## src/rtl/fetch_pair_queue.sv

```systemverilog
// Dual-issue fetch front end: issues 8-byte-aligned fetches and queues the
// returned instruction pairs for decode. Redirects flush and drop stale data.
module fetch_pair_queue #(
  parameter int unsigned DEPTH    = 4,
  parameter logic [31:0] RESET_PC = 32'h0000_0000,
  parameter logic [31:0] NOP      = 32'h0000_0013
) (
  input  logic        i_clk,
  input  logic        i_rst_n,
  output logic        o_imem_req,
  output logic [31:0] o_imem_addr,
  input  logic        i_imem_gnt,
  input  logic        i_imem_rvalid,
  input  logic [63:0] i_imem_rdata,
  input  logic        i_redirect,
  input  logic [31:0] i_redirect_pc,
  output logic        o_valid,
  input  logic        i_ready,
  output logic [31:0] o_instA,
  output logic [31:0] o_instB,
  output logic [31:0] o_pc
);

  localparam int unsigned PW = $clog2(DEPTH);
  localparam int unsigned CW = PW + 1;
  localparam int unsigned SW = CW + 2;

  typedef struct packed {
    logic [63:0] data;
    logic [31:0] pc;
    logic        skip;
  } entry_t;

  entry_t        mem_q [DEPTH];
  entry_t        head;

  logic [PW-1:0] head_q, head_d, tail_q, tail_d;
  logic [CW-1:0] count_q, count_d;
  logic [CW-1:0] outst_q, outst_d;
  logic [CW-1:0] drop_q, drop_d;
  logic [31:0]   fetch_pc_q, fetch_pc_d;
  logic [31:0]   resp_pc_q, resp_pc_d;
  logic [31:0]   last_pc_q, last_pc_d;
  logic          skip_pend_q, skip_pend_d;

  logic [SW-1:0] credit_used;
  logic          grant, push, pop, resp_drop;
  logic          unused_pc_bits;

  assign unused_pc_bits = ^i_redirect_pc[1:0];

  // Every slot is charged at grant time, including responses still to be dropped,
  // so a response can never arrive to a full queue.
  assign credit_used = SW'(count_q) + SW'(outst_q) + SW'(drop_q);
  assign o_imem_req  = i_rst_n && (credit_used < SW'(DEPTH)) && !i_redirect;
  assign o_imem_addr = fetch_pc_q;

  assign grant     = o_imem_req && i_imem_gnt;
  assign resp_drop = i_imem_rvalid && (drop_q != '0);
  assign push      = i_imem_rvalid && (drop_q == '0) && !i_redirect;
  assign o_valid   = (count_q != '0);
  assign pop       = o_valid && i_ready && !i_redirect;
  assign head      = mem_q[head_q];

  always_comb begin
    o_instA = NOP;
    o_instB = NOP;
    o_pc    = last_pc_q;
    if (o_valid) begin
      o_instA = head.skip ? NOP : head.data[31:0];
      o_instB = head.data[63:32];
      o_pc    = head.skip ? head.pc + 32'd4 : head.pc;
    end
  end

  always_comb begin
    // NOTE: every next-state signal gets its hold value first, so no path leaves one unassigned and no latch is inferred.
    head_d      = head_q;
    tail_d      = tail_q;
    count_d     = count_q;
    outst_d     = outst_q;
    drop_d      = drop_q;
    fetch_pc_d  = fetch_pc_q;
    resp_pc_d   = resp_pc_q;
    skip_pend_d = skip_pend_q;
    last_pc_d   = o_valid ? o_pc : last_pc_q;

    if (i_redirect) begin
      head_d      = '0;
      tail_d      = '0;
      count_d     = '0;
      outst_d     = '0;
      // Everything still in flight becomes stale; a response arriving now is one of them.
      drop_d      = drop_q + outst_q - CW'(i_imem_rvalid);
      fetch_pc_d  = {i_redirect_pc[31:3], 3'b000};
      resp_pc_d   = {i_redirect_pc[31:3], 3'b000};
      skip_pend_d = i_redirect_pc[2];
    end else begin
      if (grant)     fetch_pc_d = fetch_pc_q + 32'd8;
      if (resp_drop) drop_d     = drop_q - 1'b1;
      if (push) begin
        tail_d      = tail_q + 1'b1;
        resp_pc_d   = resp_pc_q + 32'd8;
        skip_pend_d = 1'b0;
      end
      if (pop) head_d = head_q + 1'b1;

      case ({push, pop})
        2'b10:   count_d = count_q + 1'b1;
        2'b01:   count_d = count_q - 1'b1;
        default: count_d = count_q;
      endcase

      case ({grant, push})
        2'b10:   outst_d = outst_q + 1'b1;
        2'b01:   outst_d = outst_q - 1'b1;
        default: outst_d = outst_q;
      endcase
    end
  end

  // NOTE: sequential state uses non-blocking assignments so all registers update from the same pre-edge values.
  always_ff @(posedge i_clk or negedge i_rst_n) begin
    if (!i_rst_n) begin
      head_q      <= '0;
      tail_q      <= '0;
      count_q     <= '0;
      outst_q     <= '0;
      drop_q      <= '0;
      fetch_pc_q  <= RESET_PC;
      resp_pc_q   <= RESET_PC;
      last_pc_q   <= RESET_PC;
      skip_pend_q <= 1'b0;
    end else begin
      head_q      <= head_d;
      tail_q      <= tail_d;
      count_q     <= count_d;
      outst_q     <= outst_d;
      drop_q      <= drop_d;
      fetch_pc_q  <= fetch_pc_d;
      resp_pc_q   <= resp_pc_d;
      last_pc_q   <= last_pc_d;
      skip_pend_q <= skip_pend_d;
    end
  end

  // NOTE: the pair storage has no reset; occupancy is tracked by count_q, so stale contents are never presented.
  always_ff @(posedge i_clk) begin
    if (push) begin
      mem_q[tail_q] <= '{data: i_imem_rdata, pc: resp_pc_q, skip: skip_pend_q};
    end
  end

endmodule

```

## config.mk

```make
export PLATFORM = asap7
export DESIGN_NAME = fetch_pair_queue
export DESIGN_NICKNAME = d
export VERILOG_FILES = /design/src/rtl/fetch_pair_queue.sv
export SDC_FILE = /design/constraint.sdc
export NUM_CORES = 1
export LEC_CHECK = 0
export ABC_AREA = 1
export BUFFER_PORTS_ARGS = -buffer_cell BUFx4_ASAP7_75t_R
export CAP_MARGIN = 20
export CELL_PAD_IN_SITES_DETAIL_PLACEMENT = 0
export CELL_PAD_IN_SITES_GLOBAL_PLACEMENT = 1
export CORE_ASPECT_RATIO = 1.25
export CORE_MARGIN = 0.75
export CORE_UTILIZATION = 48
export CORNER = TC
export DETAILED_ROUTE_END_ITERATION = 8
export PLACE_DENSITY = 0.88
export SYNTH_ARGS = -nofsm -noshare
export SYNTH_HDL_FRONTEND = slang
export SYNTH_SLANG_ARGS = --single-unit
```

## constraint.sdc

```tcl
# times in ps, capacitances in fF
create_clock -name i_clk -period 386 [get_ports i_clk]
set_clock_uncertainty 20 [all_clocks]
set_input_delay 77.2 -clock i_clk [delete_from_list [all_inputs] [get_ports i_clk]]
set_output_delay 77.2 -clock i_clk [all_outputs]
set_load 0.5 [all_outputs]
```

# [After elaboration in Yosys (flattened, before gate mapping)]
# Memories as Yosys holds them, arrays and structs flattened.
# Cells that the tools add are included.
[word_totals] in_bits=102 mem_bits_rw=388 latchBits=0 out_inout_bits=130 mem_count=1 mem_bits_ro=0 reg_bits=110 word_cells=70
[mem_list] name="mem_q" words=4 word_bits=97 read_ports=1 rd_ports_with_merged_regs=0 wr=1 line_no="34" text="entry_t mem_q [DEPTH];"
[classes] magnitude_cmp=1 shift=0 eq_ne=4 muxes=23 div_mod_pow=0 n_addsub=14 n_reduce_logical=18 bitwise_logic=0 n_mul=0
[ops] cell="$mux 32" count=9
[ops] cell="$add 32x4->32 const B" count=2
[ops] cell="$add 32x3->32 const B" count=1
[ops] cell="$mux 3" count=4
[ops] cell="$pmux 3 s2" count=2
[ops] cell="$reduce_bool 3->1" count=4
[ops] cell="$sub 3x1->3 const B" count=3
[ops] cell="$logic_and 1x1->1" count=8
[ops] cell="$mux 2" count=4
[ops] cell="$reduce_bool 2->1" count=4
[ops] cell="$add 3x1->3 const B" count=2
[ops] cell="$add 4x3->5" count=1
[ops] cell="$lt 5x3->1 const B" count=1
[ops] cell="$add 2x1->2 const B" count=2
[ops] cell="$add 3x3->4" count=1
[ops] cell="$eq 2x1->1 const B" count=2
[ops] cell="$eq 2x2->1 const B" count=2
[ops] cell="$mux 1" count=4
[ops] cell="$add 3x3->3" count=1
[ops] cell="$logic_not 3->1" count=1
[ops] cell="$sub 3x1->3" count=1
[ops] cell="$logic_not 1->1" count=1

# [Logic depth before layout (Yosys ltp)]
# Gate-level depths: netlist (run 1).
[logic_depth] depth_word=9 ltp_mapped=13

# [Worst setup path after synthesis (run 1)]
# No wires, ideal clock.
[synth_timing] path_kind="register to output" from="reg head_q[1]" to="out o_instA[4]" arrival_time_ps=278.8 path_slack_ps=10.0 stages_incl_launch_ff=10 cell_sequence="DFFASRHQNx1 BUFx2 INVx1 AO21x1 AO21x1 OAI21x1 NOR2x1 INVx1 BUFx2 OR3x1"
[synth_between] elab_chain_len=3
[synth_lines] item="start: declaration" line_no="37" text="logic [PW-1:0] head_q, head_d, tail_q, tail_d;"
[synth_lines] item="start signal: assignment" line_no="125" text="head_q <= '0;"
[synth_lines] item="start signal: assignment" line_no="135" text="head_q <= head_d;"
[synth_lines] item="$mem_v2 4x97"
[synth_lines] item="$mux 32" line_no="70" text="o_instA = head.skip ? NOP : head.data[31:0];"
[synth_lines] item="$mux 32" line_no="69" text="if (o_valid) begin"
[synth_lines] item="end: declaration" line_no="19" text="output logic [31:0] o_instA,"
# Every way passes these cells.

# [Worst setup path in the final report (run 1)]
[layout_timing] from="reg head_q[0]" to="out o_instA[1]"
# Same word-level chain as after synthesis.

==> metrics, run 1 <==
placer congestion estimate=0.5984; TritonCTS clock tree=built; overall power consumption=6.020 mW; Worst Setup Path Type=reg2out; Worst Hold Class=in2reg; max capacitance violation total=0; Std-Cell Core Area=694.5 µm²; post-route worst setup slack=-81.21 ps; Most common cell on crit path=AO21x1; via/cell ratio=7.500; number of antenna repair diodes=0; crit-path max FO=8; shortest clock period the worst path allows after layout=467.2 ps; 1st-pass router iterations=4; library cells used by synthesis=42; total overflow reported by the global router=0; Worst-Margin Slew=307.9 ps; Post-synth top cells=680 x AO21x1, 435 x NOR2x1, 376 x DFFHQNx1, 138 x AOI21x1, 106 x BUFx2; area of the die=778.6 µm²; Highest Clock Rate=2140 MHz; Initial Util=0.4815; data required time of the worst path=289 ps; via count of the first global-routing pass=21740; number of levels the H-tree was split into=1; area of combinational cells with multiple inputs=163.2 µm²; violation count after the first detailed-route iteration=439; Post-layout nets=2969; Clock Root Buffer=BUFx8; setup repair after global routing missed its margin=yes; result of the run=complete, but fails checks; Crit-path slowest cell=DFFASRHQNx1; TritonCTS Sinks=480; number of pins exceeding their max-slew limit in the final report=0; delay of the slowest critical-path stage=79 ps; category of the worst setup path capture point=primary output; failing checks=setup timing; IO Port Bufs=226; startpoint type of the worst setup path=register; Worst-path clk slew=18 ps; fraction of post-synthesis cell area in the top cell type by area=0.3279; final clock period utilization by the worst path=1.210; Peak supply drop=4631 µV; maximum number of pins on one net before global-route repair=98; first-pass GRT wire length=11340 µm; count of warnings emitted by yosys=1; number of fill cells=3349; Mapped Avg Cell Area=0.1353 µm²; netlist area before placement=334.4 µm²; aggregate routed wire length=7318 µm; boundary pin count=232; global router's overall resource usage=0.1102; wire per inst=2.361 µm; clock latency reported for the late side of the worst-skew pair=99 ps; ordered cell list for the critical path=INVx4, AO21x1, AO21x1, OAI21x1, NOR2x1, INVx3, BUFx6f, OR3x1, BUFx4f; worst hold slack=5.954 ps; share of layout cells above drive strength 1=0.2786; Finish-stage setup viols=97; total count of hold-check failures in the final report=0; top-count cell post-synth=AO21x1; PD cells=15470 mW/mm²; data arrival at the endpoint of the critical path=370 ps; Die Y-Extent=31.01 µm; detailed placer's ending HPWL=4677 µm; number of vias after detailed routing=23250; sequential cell area in the final layout=149.1 µm²; leakage power of the design=350.9 nW; count of antenna-violating nets left after detailed routing=0; design area=389.1 µm²; final total negative setup slack=-6611 ps; Num CTS Buffers=25; largest buffer count on any clock path=3; tightest slew margin relative to the limit=0.03769; width of the chip=25.11 µm; Area after DPL=361.5 µm²; count of mapped cells out of synthesis=2471; Top FF cell, synth=DFFHQNx1; sequential fraction of the synthesis area=0.4457; leading area contributor after synthesis=DFFHQNx1; asr flop ratio synth=0.2167; Row Count=109; post-synthesis sequential element count=480; cell types with the largest area share after synthesis=DFFHQNx1 33%, AO21x1 18%, DFFASRHQNx1 12%; # DRC=0; relative area change from synthesis to final layout=16.34%
==> worst paths after layout <==
path                       depth (start not counted)              start             to  slack, ps
min in group asynchronous                          4            i_rst_n  last_pc_q[28]         18
max in group asynchronous                          5            i_rst_n   last_pc_q[6]        175
setup reg to reg                                  11          drop_q[1]   mem_q[0][47]          5
hold / removal                                     4  i_redirect_pc[28]  resp_pc_q[28]          6
hold reg to reg                                    1       last_pc_q[2]   last_pc_q[2]         40
setup / recovery                                   9          head_q[0]     o_instA[1]        -81
==> report_power, final <==
group	internal [mW]	switching [mW]
combinational	1.54	1.23
clock	0.539	0.506
sequential	1.98	0.218
total	4.07	1.95
==> state kept, by name, summed over array words and instances, names as in the netlist <==
name	cells
resp_pc_q	29
outst_q	3
head_q	2
drop_q	3
count_q	3
tail_q	2
last_pc_q	32
skip_pend_q	1
mem_q	376
o_imem_addr	29
==> placed cells by master, fill, tap and decap left out, types with 7 or more instances in the layout <==
cell type	netlist	routed
INVx3	2	10
BUFx6f	26	43
DFFASRHQNx1	104	104
INVx1	88	80
BUFx16f	0	25
BUFx4	0	153
AND3x1	25	24
NAND3x1	8	7
NOR2x2	2	14
BUFx12f	13	17
XOR2x2	31	31
NOR2x1	435	423
TIEHIx1	1	104
NAND2x1	48	47
BUFx3	40	76
AO221x1	17	17
OA21x2	65	65
AOI21x1	138	138
DFFHQNx1	376	376
OR3x1	9	9
OAI21x1	44	44
BUFx4f	4	79
AO21x1	680	680
BUFx10	0	7
BUFx2	106	78
AND2x2	100	99
AO21x2	70	70
==> stage by stage <==
step	setup WS [ps]	util	cells
2_1_floorplan	10.02	-	2576
3_3_place_gp	-0.6727	0.5205	2921
3_5_place_dp	-0.9525	0.5205	2921
4_1_cts	-84.71	0.5569	3084
5_1_grt	-99.26	0.5602	3100
6_report	-81.21	0.5602	3100
==> cell families after synthesis <==
logic type	synth area share
other cells	0.0002616
compound gates	0.2956
flops	0.4457
buf+inv	0.06880
xor+xnor	0.01631
simple gates	0.1726
fa+ha+maj	0.0006104
==> layout make-up <==
class | instances | area share
tie | 107 | 0.01203
clock inverter | 7 | 0.001611
tap | 218 | 0.01634
clock buffer | 36 | 0.02500
sequential | 480 | 0.3831
multi-input combinational | 1708 | 0.4195
timing repair buffer | 452 | 0.1309
inverter | 92 | 0.01143
==> what timing repair did <==
action                     in CTS  in global routing
gates cloned                   17                  1
hold buffers                   72                  2
hold endpoints to repair      275                  8
pin swaps                      30                 17
setup buffers                  31                 16
gates resized for setup       148                 24
setup endpoints to repair      98                152
==> layer usage <==
layer | vias up | wire [µm] | GRT usage
M1 | 8974 | - | -
M2 | 12780 | 2786 | 0.2627
M3 | 1345 | 3712 | 0.2382
M4 | 153 | 693 | 0.01703
M5 | 2 | 125 | 0.01447
M6 | 0 | 0 | 0
M7 | - | 0 | 0
==> worst max-delay path, delay by kind of cell, from the launching register on <==
kind / cells / cell delay (ps)
DFF: 1 / 79
AOI/OAI and AO/OA: 3 / 51
and+or+nand+nor: 2 / 51
buffers and inverters: 4 / 89
Note: power is estimated with default switching activity, not from simulation.
==> run 2: changes to the inputs <==
- CORE_ASPECT_RATIO: 1.25 -> not set
- SKIP_LAST_GASP: not set -> 1
- SLEW_MARGIN: not set -> 20
==> metrics, run 2 (same netlist as run 1, synthesis figures left out) <==
result of the run=complete, but fails checks (unchanged); ordered cell list for the critical path=BUFx3, INVx5, AO21x1, AO21x1, OAI21x1, NOR2x1, INVx3, BUFx12f, OR3x1, BUFx4 (was INVx4, AO21x1, AO21x1, OAI21x1, NOR2x1, INVx3, BUFx6f, OR3x1, BUFx4f); reg-to-reg critical path endpoint=mem_q[1][63] (was mem_q[0][47]); Std-Cell Core Area=690.2 µm² (was 694.5 µm²); width of the chip=27.90 µm (was 25.11 µm); Finish-stage setup viols=115 (was 97); violation count after the first detailed-route iteration=557 (was 439); area of the die=778.1 µm² (was 778.6 µm²); setup slack of the most critical reg-to-reg path=-10 ps (was 5 ps); Worst Hold Class=in2async (was in2reg); largest register by flop count=mem_q (unchanged); largest buffer count on any clock path=3 (unchanged); boundary pin count=232 (unchanged); Area after DPL=361.4 µm² (was 361.5 µm²); M2 capacity usage during global routing=0.2588 (was 0.2627); leading registers by flop count=mem_q: 376 flops, last_pc_q: 32 flops (unchanged); Num CTS Buffers=27 (was 25); detailed placer's ending HPWL=4505 µm (was 4677 µm); leakage power of the design=357.0 nW (was 350.9 nW); data required time of the worst path=289 ps (about the same); relative area change from synthesis to final layout=16.72% (was 16.34%); total count of hold-check failures in the final report=0 (unchanged); area of combinational cells with multiple inputs=162.3 µm² (was 163.2 µm²); Critical R2R Launch=drop_q[1] (unchanged); final total negative setup slack=-7291 ps (was -6611 ps); worst hold slack=4.682 ps (was 5.954 ps); Worst Setup Path Type=reg2out (unchanged); via count of the first global-routing pass=21380 (was 21740); first-pass GRT wire length=10880 µm (was 11340 µm); max capacitance violation total=0 (unchanged); wire per inst=2.405 µm (was 2.361 µm); number of fill cells=3323 (was 3349); number of levels the H-tree was split into=1 (unchanged); crit-path max FO=9 (was 8); startpoint type of the worst setup path=register (unchanged); delay of the slowest critical-path stage=63 ps (was 79 ps); 1st-pass router iterations=4 (unchanged); Post-layout nets=2957 (was 2969); most common cell after layout, fill and taps aside=AO21x1 (unchanged); Most common cell on crit path=AO21x1 (unchanged); # DRC=0 (unchanged); post-route worst setup slack=-96.15 ps (was -81.21 ps); TritonCTS clock tree=built (unchanged); most used cells in the layout excluding fill and tap cells=680 x AO21x1, 435 x NOR2x1, 376 x DFFHQNx1, 213 x BUFx4, 138 x AOI21x1 (was 680 x AO21x1, 423 x NOR2x1, 376 x DFFHQNx1, 153 x BUFx4, 138 x AOI21x1); total overflow reported by the global router=0 (unchanged); count of antenna-violating nets left after detailed routing=0 (unchanged); Row Count=97 (was 109); Top Usage Layer GRT=M2 (unchanged); IO Port Bufs=226 (unchanged); Worst-path clk slew=18 ps (about the same); tightest slew margin relative to the limit=0.1613 (was 0.03769); design area=390.3 µm² (was 389.1 µm²); data arrival at the endpoint of the critical path=385 ps (was 370 ps); share of layout cells above drive strength 1=0.2704 (was 0.2786); global router's overall resource usage=0.1057 (was 0.1102); start point of the critical path=head_q[0] (unchanged); number of vias after detailed routing=23320 (was 23250); Reg2Reg Depth=10 (was 11); via/cell ratio=7.483 (was 7.500); maximum number of pins on one net before global-route repair=119 (was 98); TritonCTS Sinks=480 (unchanged); Die Y-Extent=27.90 µm (was 31.01 µm); category of the worst setup path capture point=primary output (unchanged); M3 track utilization from global routing=0.2204 (was 0.2382); Clock Root Buffer=BUFx8 (unchanged); number of antenna repair diodes=0 (unchanged); placer congestion estimate=0.5570 (was 0.5984); shortest clock period the worst path allows after layout=482.2 ps (was 467.2 ps); M4 Track Usage GR=0.02116 (was 0.01703); clock latency reported for the late side of the worst-skew pair=99 ps (about the same); PD cells=15280 mW/mm² (was 15470 mW/mm²); failing checks=setup timing (unchanged); Highest Clock Rate=2074 MHz (was 2140 MHz); setup repair after global routing missed its margin=yes (unchanged); Worst-Margin Slew=268.4 ps (was 307.9 ps); Largest register FFs=376 (unchanged); aggregate routed wire length=7496 µm (was 7318 µm); Peak supply drop=6680 µV (was 4631 µV); final clock period utilization by the worst path=1.249 (was 1.210); Crit-path slowest cell=DFFASRHQNx1 (unchanged); number of pins exceeding their max-slew limit in the final report=0 (unchanged); sequential cell area in the final layout=149.1 µm² (unchanged); Initial Util=0.4846 (was 0.4815)
-- run 2: cell count changes in the layout (fill, tap and decap cells not counted), moves of 3 or more --
cell and delta:
BUFx8 +3, NOR2x1 +12, BUFx4f -55, NOR2x2 -12, BUFx4 +60, INVx1 +3
BUFx16f +10, BUFx3 -28
-- run 2: how the worst max path moves through the flow --
stage            endpoint  slack (ps)
5_1_grt        o_instA[4]        -112
3_5_place_dp   o_instA[4]          -2
4_1_cts        o_instA[4]         -90
2_1_floorplan  o_instA[4]          10
6_report       o_instA[0]         -96
3_3_place_gp   o_instA[0]        -0.2
-- run 2: worst max-delay path: cells and delay by family, from the launching register on --
kind                   cells  cell delay [ps]
AOI/OAI and AO/OA          3               52
buffers and inverters      5              118
DFF                        1               63
and+or+nand+nor            2               51
-- run 2: final cells by class --
class	instances	share of cell area
Multi-Input combinational cell	1708	0.4159
Sequential cell	480	0.3819
Timing Repair Buffer	438	0.1332
Clock buffer	40	0.02533
Tap cell	243	0.01815
Tie cell	107	0.01199
Inverter	92	0.01098
Clock inverter	9	0.002615
-- run 2: what timing repair did --
item,CTS,global route
gates cloned,1,27
pin swaps,12,35
setup buffers,7,26
endpoints found under the setup margin,98,98
hold buffers,75,1
resized for setup,6,72
hold endpoints to repair,267,1
-- run 2: stage by stage --
stage	instances	power (mW)	utilization	worst slack [ps]
after detailed placement	2931	4.700	0.5236	-1.552
after global routing	3117	6.157	0.5656	-112.3
final	3117	5.964	0.5656	-96.15
after CTS	3063	5.773	0.5492	-90.44
after global placement	2931	4.669	0.5236	-0.2256
after floorplan	2576	4.039	-	10.02
-- run 2: report_power, final --
group / switching (mW) / internal, mW / leakage (nW) / total [mW]
Combinational: 1.19 / 1.50 / 241 / 2.70
Sequential: 0.218 / 1.99 / 100 / 2.20
Clock: 0.523 / 0.540 / 16.1 / 1.06
-- run 2: routing by layer --
layer	up-vias	wire length, µm
M3	1296	3708
M4	148	722
M5	0	127
M7	-	0
M2	12930	2936
M6	0	0
M1	8955	-
==> run 3: changes to the inputs <==
- clock period: 386 -> 552 ps (I/O delays scaled with it)
==> metrics, run 3 (same netlist as run 1, synthesis figures left out) <==
result of the run=complete, but fails checks (unchanged); failing checks=slew limit, setup timing (was setup timing); final clock period utilization by the worst path=1.008; Std-Cell Core Area=690.2 µm² (unchanged); IO Port Bufs=226 (unchanged); Most common cell on crit path=AO21x1 (unchanged); Highest Clock Rate=1798 MHz; Crit-path slowest cell=DFFASRHQNx1 (unchanged); aggregate routed wire length=6804 µm (was 7496 µm); share of total power consumed by net switching=0.3228 (was 0.3244); most used cells in the layout excluding fill and tap cells=680 x AO21x1, 434 x NOR2x1, 376 x DFFHQNx1, 227 x BUFx4, 138 x AOI21x1 (was 680 x AO21x1, 435 x NOR2x1, 376 x DFFHQNx1, 213 x BUFx4, 138 x AOI21x1); violation count after the first detailed-route iteration=534 (was 557); length of routed M4 wiring=647 µm (was 722 µm); wire per inst=2.306 µm (was 2.405 µm); post-layout instance count excluding filler cells=2950 (was 3117); global router's overall resource usage=0.1040 (was 0.1057); maximum number of pins on one net before global-route repair=105 (was 119); clock latency reported for the late side of the worst-skew pair=101 ps (was 99 ps); boundary pin count=232 (unchanged); power share of the clock group=0.192 (was 0.178); largest register by flop count=mem_q (unchanged); Worst-Margin Slew=321.4 ps (was 268.4 ps); cell-internal power=2.730 mW (was 4.029 mW); wire length on M3=3351 µm (was 3708 µm); number of buffers and inverters on the critical path=3 (was 5); ordered cell list for the critical path=BUFx3, BUFx6f, AO21x1, AO21x1, AOI21x1, BUFx4 (was BUFx3, INVx5, AO21x1, AO21x1, OAI21x1, NOR2x1, INVx3, BUFx12f, OR3x1, BUFx4); total overflow reported by the global router=0 (unchanged); relative area change from synthesis to final layout=10.45% (was 16.72%); area of the die=778.1 µm² (unchanged); crit-path max FO=90 (was 9); Num CTS Buffers=27 (unchanged); setup repair after global routing missed its margin=yes (unchanged); sequential cell area in the final layout=149.1 µm² (unchanged); Initial Util=0.4846 (unchanged); uppermost signal routing layer after detailed routing=M5 (unchanged); Worst Hold Class=in2async (unchanged); first-pass GRT wire length=10740 µm (was 10880 µm); number of antenna repair diodes=0 (unchanged); Worst-path clk slew=17 ps (was 18 ps); switching power total=1.302 mW (was 1.935 mW); Largest register FFs=376 (unchanged); area of combinational cells with multiple inputs=163.2 µm² (was 162.3 µm²); Peak supply drop=4685 µV (was 6680 µV); TritonCTS clock tree=built (unchanged); overall power consumption=4.031 mW (was 5.964 mW); category of the worst setup path capture point=primary output (unchanged); data arrival at the endpoint of the critical path=426 ps (was 385 ps); Post-layout nets=2790 (was 2957); largest buffer count on any clock path=3 (unchanged); Die Y-Extent=27.90 µm (unchanged); number of cells in the design after placement=2892 (was 2931); delay of the slowest critical-path stage=78 ps (was 63 ps); tightest slew margin relative to the limit=-0.004358 (was 0.1613); via/cell ratio=7.551 (was 7.483); Finish-stage setup viols=5 (was 115); placer congestion estimate=0.5480 (was 0.5570); via count of the first global-routing pass=20920 (was 21380); most common cell after layout, fill and taps aside=AO21x1 (unchanged); PD cells=10910 mW/mm² (was 15280 mW/mm²); Clock Root Buffer=BUFx8 (unchanged); # DRC=0 (unchanged); leading registers by flop count=mem_q: 376 flops, last_pc_q: 32 flops (unchanged); data required time of the worst path=422 ps (was 289 ps); Row Count=97 (unchanged); number of levels the H-tree was split into=1 (unchanged); Worst Setup Path Type=reg2out (unchanged); number of fill cells=3360 (was 3323); width of the chip=27.90 µm (unchanged); number of hold-repair buffers added at the cts stage=0 (was 75); total count of hold-check failures in the final report=0 (unchanged); post-route worst setup slack=-4.168 ps (was -96.15 ps); TritonCTS Sinks=480 (unchanged); leakage power of the design=314.3 nW (was 357.0 nW); proportion of power drawn by flip-flops and latches=0.385 (was 0.370); share of layout cells above drive strength 1=0.2257 (was 0.2704); count of antenna-violating nets left after detailed routing=0 (unchanged); wire length on M2=2661 µm (was 2936 µm); detailed placer's ending HPWL=4353 µm (was 4505 µm); shortest clock period the worst path allows after layout=556.2 ps; proportion of power drawn by combinational gates=0.423 (was 0.452); 1st-pass router iterations=4 (unchanged); startpoint type of the worst setup path=register (unchanged); number of pins exceeding their max-slew limit in the final report=8 (was 0); max capacitance violation total=0 (unchanged); worst hold slack=7.911 ps (was 4.682 ps); number of vias after detailed routing=22270 (was 23320); family with the most delay on the worst path=compound AO/OA/AOI/OAI gates (was buffers and inverters)
## run 3: cell count changes in the layout (fill, tap and decap cells not counted), sizes merged
cell     change
CKINVDC      +1
BUF        -169
INV          +1
## run 3: path summary, 6_finish.rpt
path / start / to / slack (ps) / depth (start not counted)
max: head_q[0] / o_instB[24] / -4 / 6
min: i_rst_n / outst_q[2] / 8 / 2
max in group asynchronous: i_rst_n / last_pc_q[4] / 385 / 2
min reg2reg: last_pc_q[2] / last_pc_q[2] / 41 / 1
max reg2reg: drop_q[1] / mem_q[2][84] / 88 / 10
min in group i_clk: i_redirect_pc[2] / skip_pend_q / 20 / 2
## run 3: layout make-up
type	count	area share
clock buffer	38	0.02850
sequential	480	0.4036
multi-input combinational	1708	0.4418
tap	243	0.01918
inverter	92	0.01145
tie	107	0.01267
timing repair buffer	271	0.07914
clock inverter	11	0.003671
## run 3: what timing repair did
item                                   CTS  global route
gates resized for setup                  5            21
pin swaps                                0             3
endpoints found under the hold margin    0             0
cloned                                   0             0
setup endpoints to repair               30            61
setup buffers                            1             8
## run 3: power by group through the flow
stage          clock network, mW  logic [mW]  registers [mW]
5_1_grt                    0.817        1.79            1.56
2_1_floorplan                  0        1.27            1.55
6_report                   0.776        1.70            1.55
3_5_place_dp                   0        1.67            1.58
4_1_cts                    0.786        1.68            1.55
3_3_place_gp                   0        1.65            1.58
## run 3: per-layer routing
metal | track usage | vias up
M1 | - | 8621
M2 | 0.2539 | 12320
M3 | 0.2171 | 1188
M4 | 0.01951 | 150
M5 | 0.01403 | 0
M6 | 0 | 0
M7 | 0 | -
## run 3: per-stage QoR
step | area, µm² | setup TNS [ps] | worst slack (ps) | util
global placement | 354.8 | 0 | 82.91 | 0.5141
CTS | 367.6 | 0 | 2.617 | 0.5326
global route | 369.4 | -35.54 | -8.158 | 0.5352
detailed placement | 355.5 | 0 | 82.21 | 0.5150
floorplan | 339.0 | 0 | 142.8 | -
finish | 369.4 | -8.179 | -4.168 | 0.5352
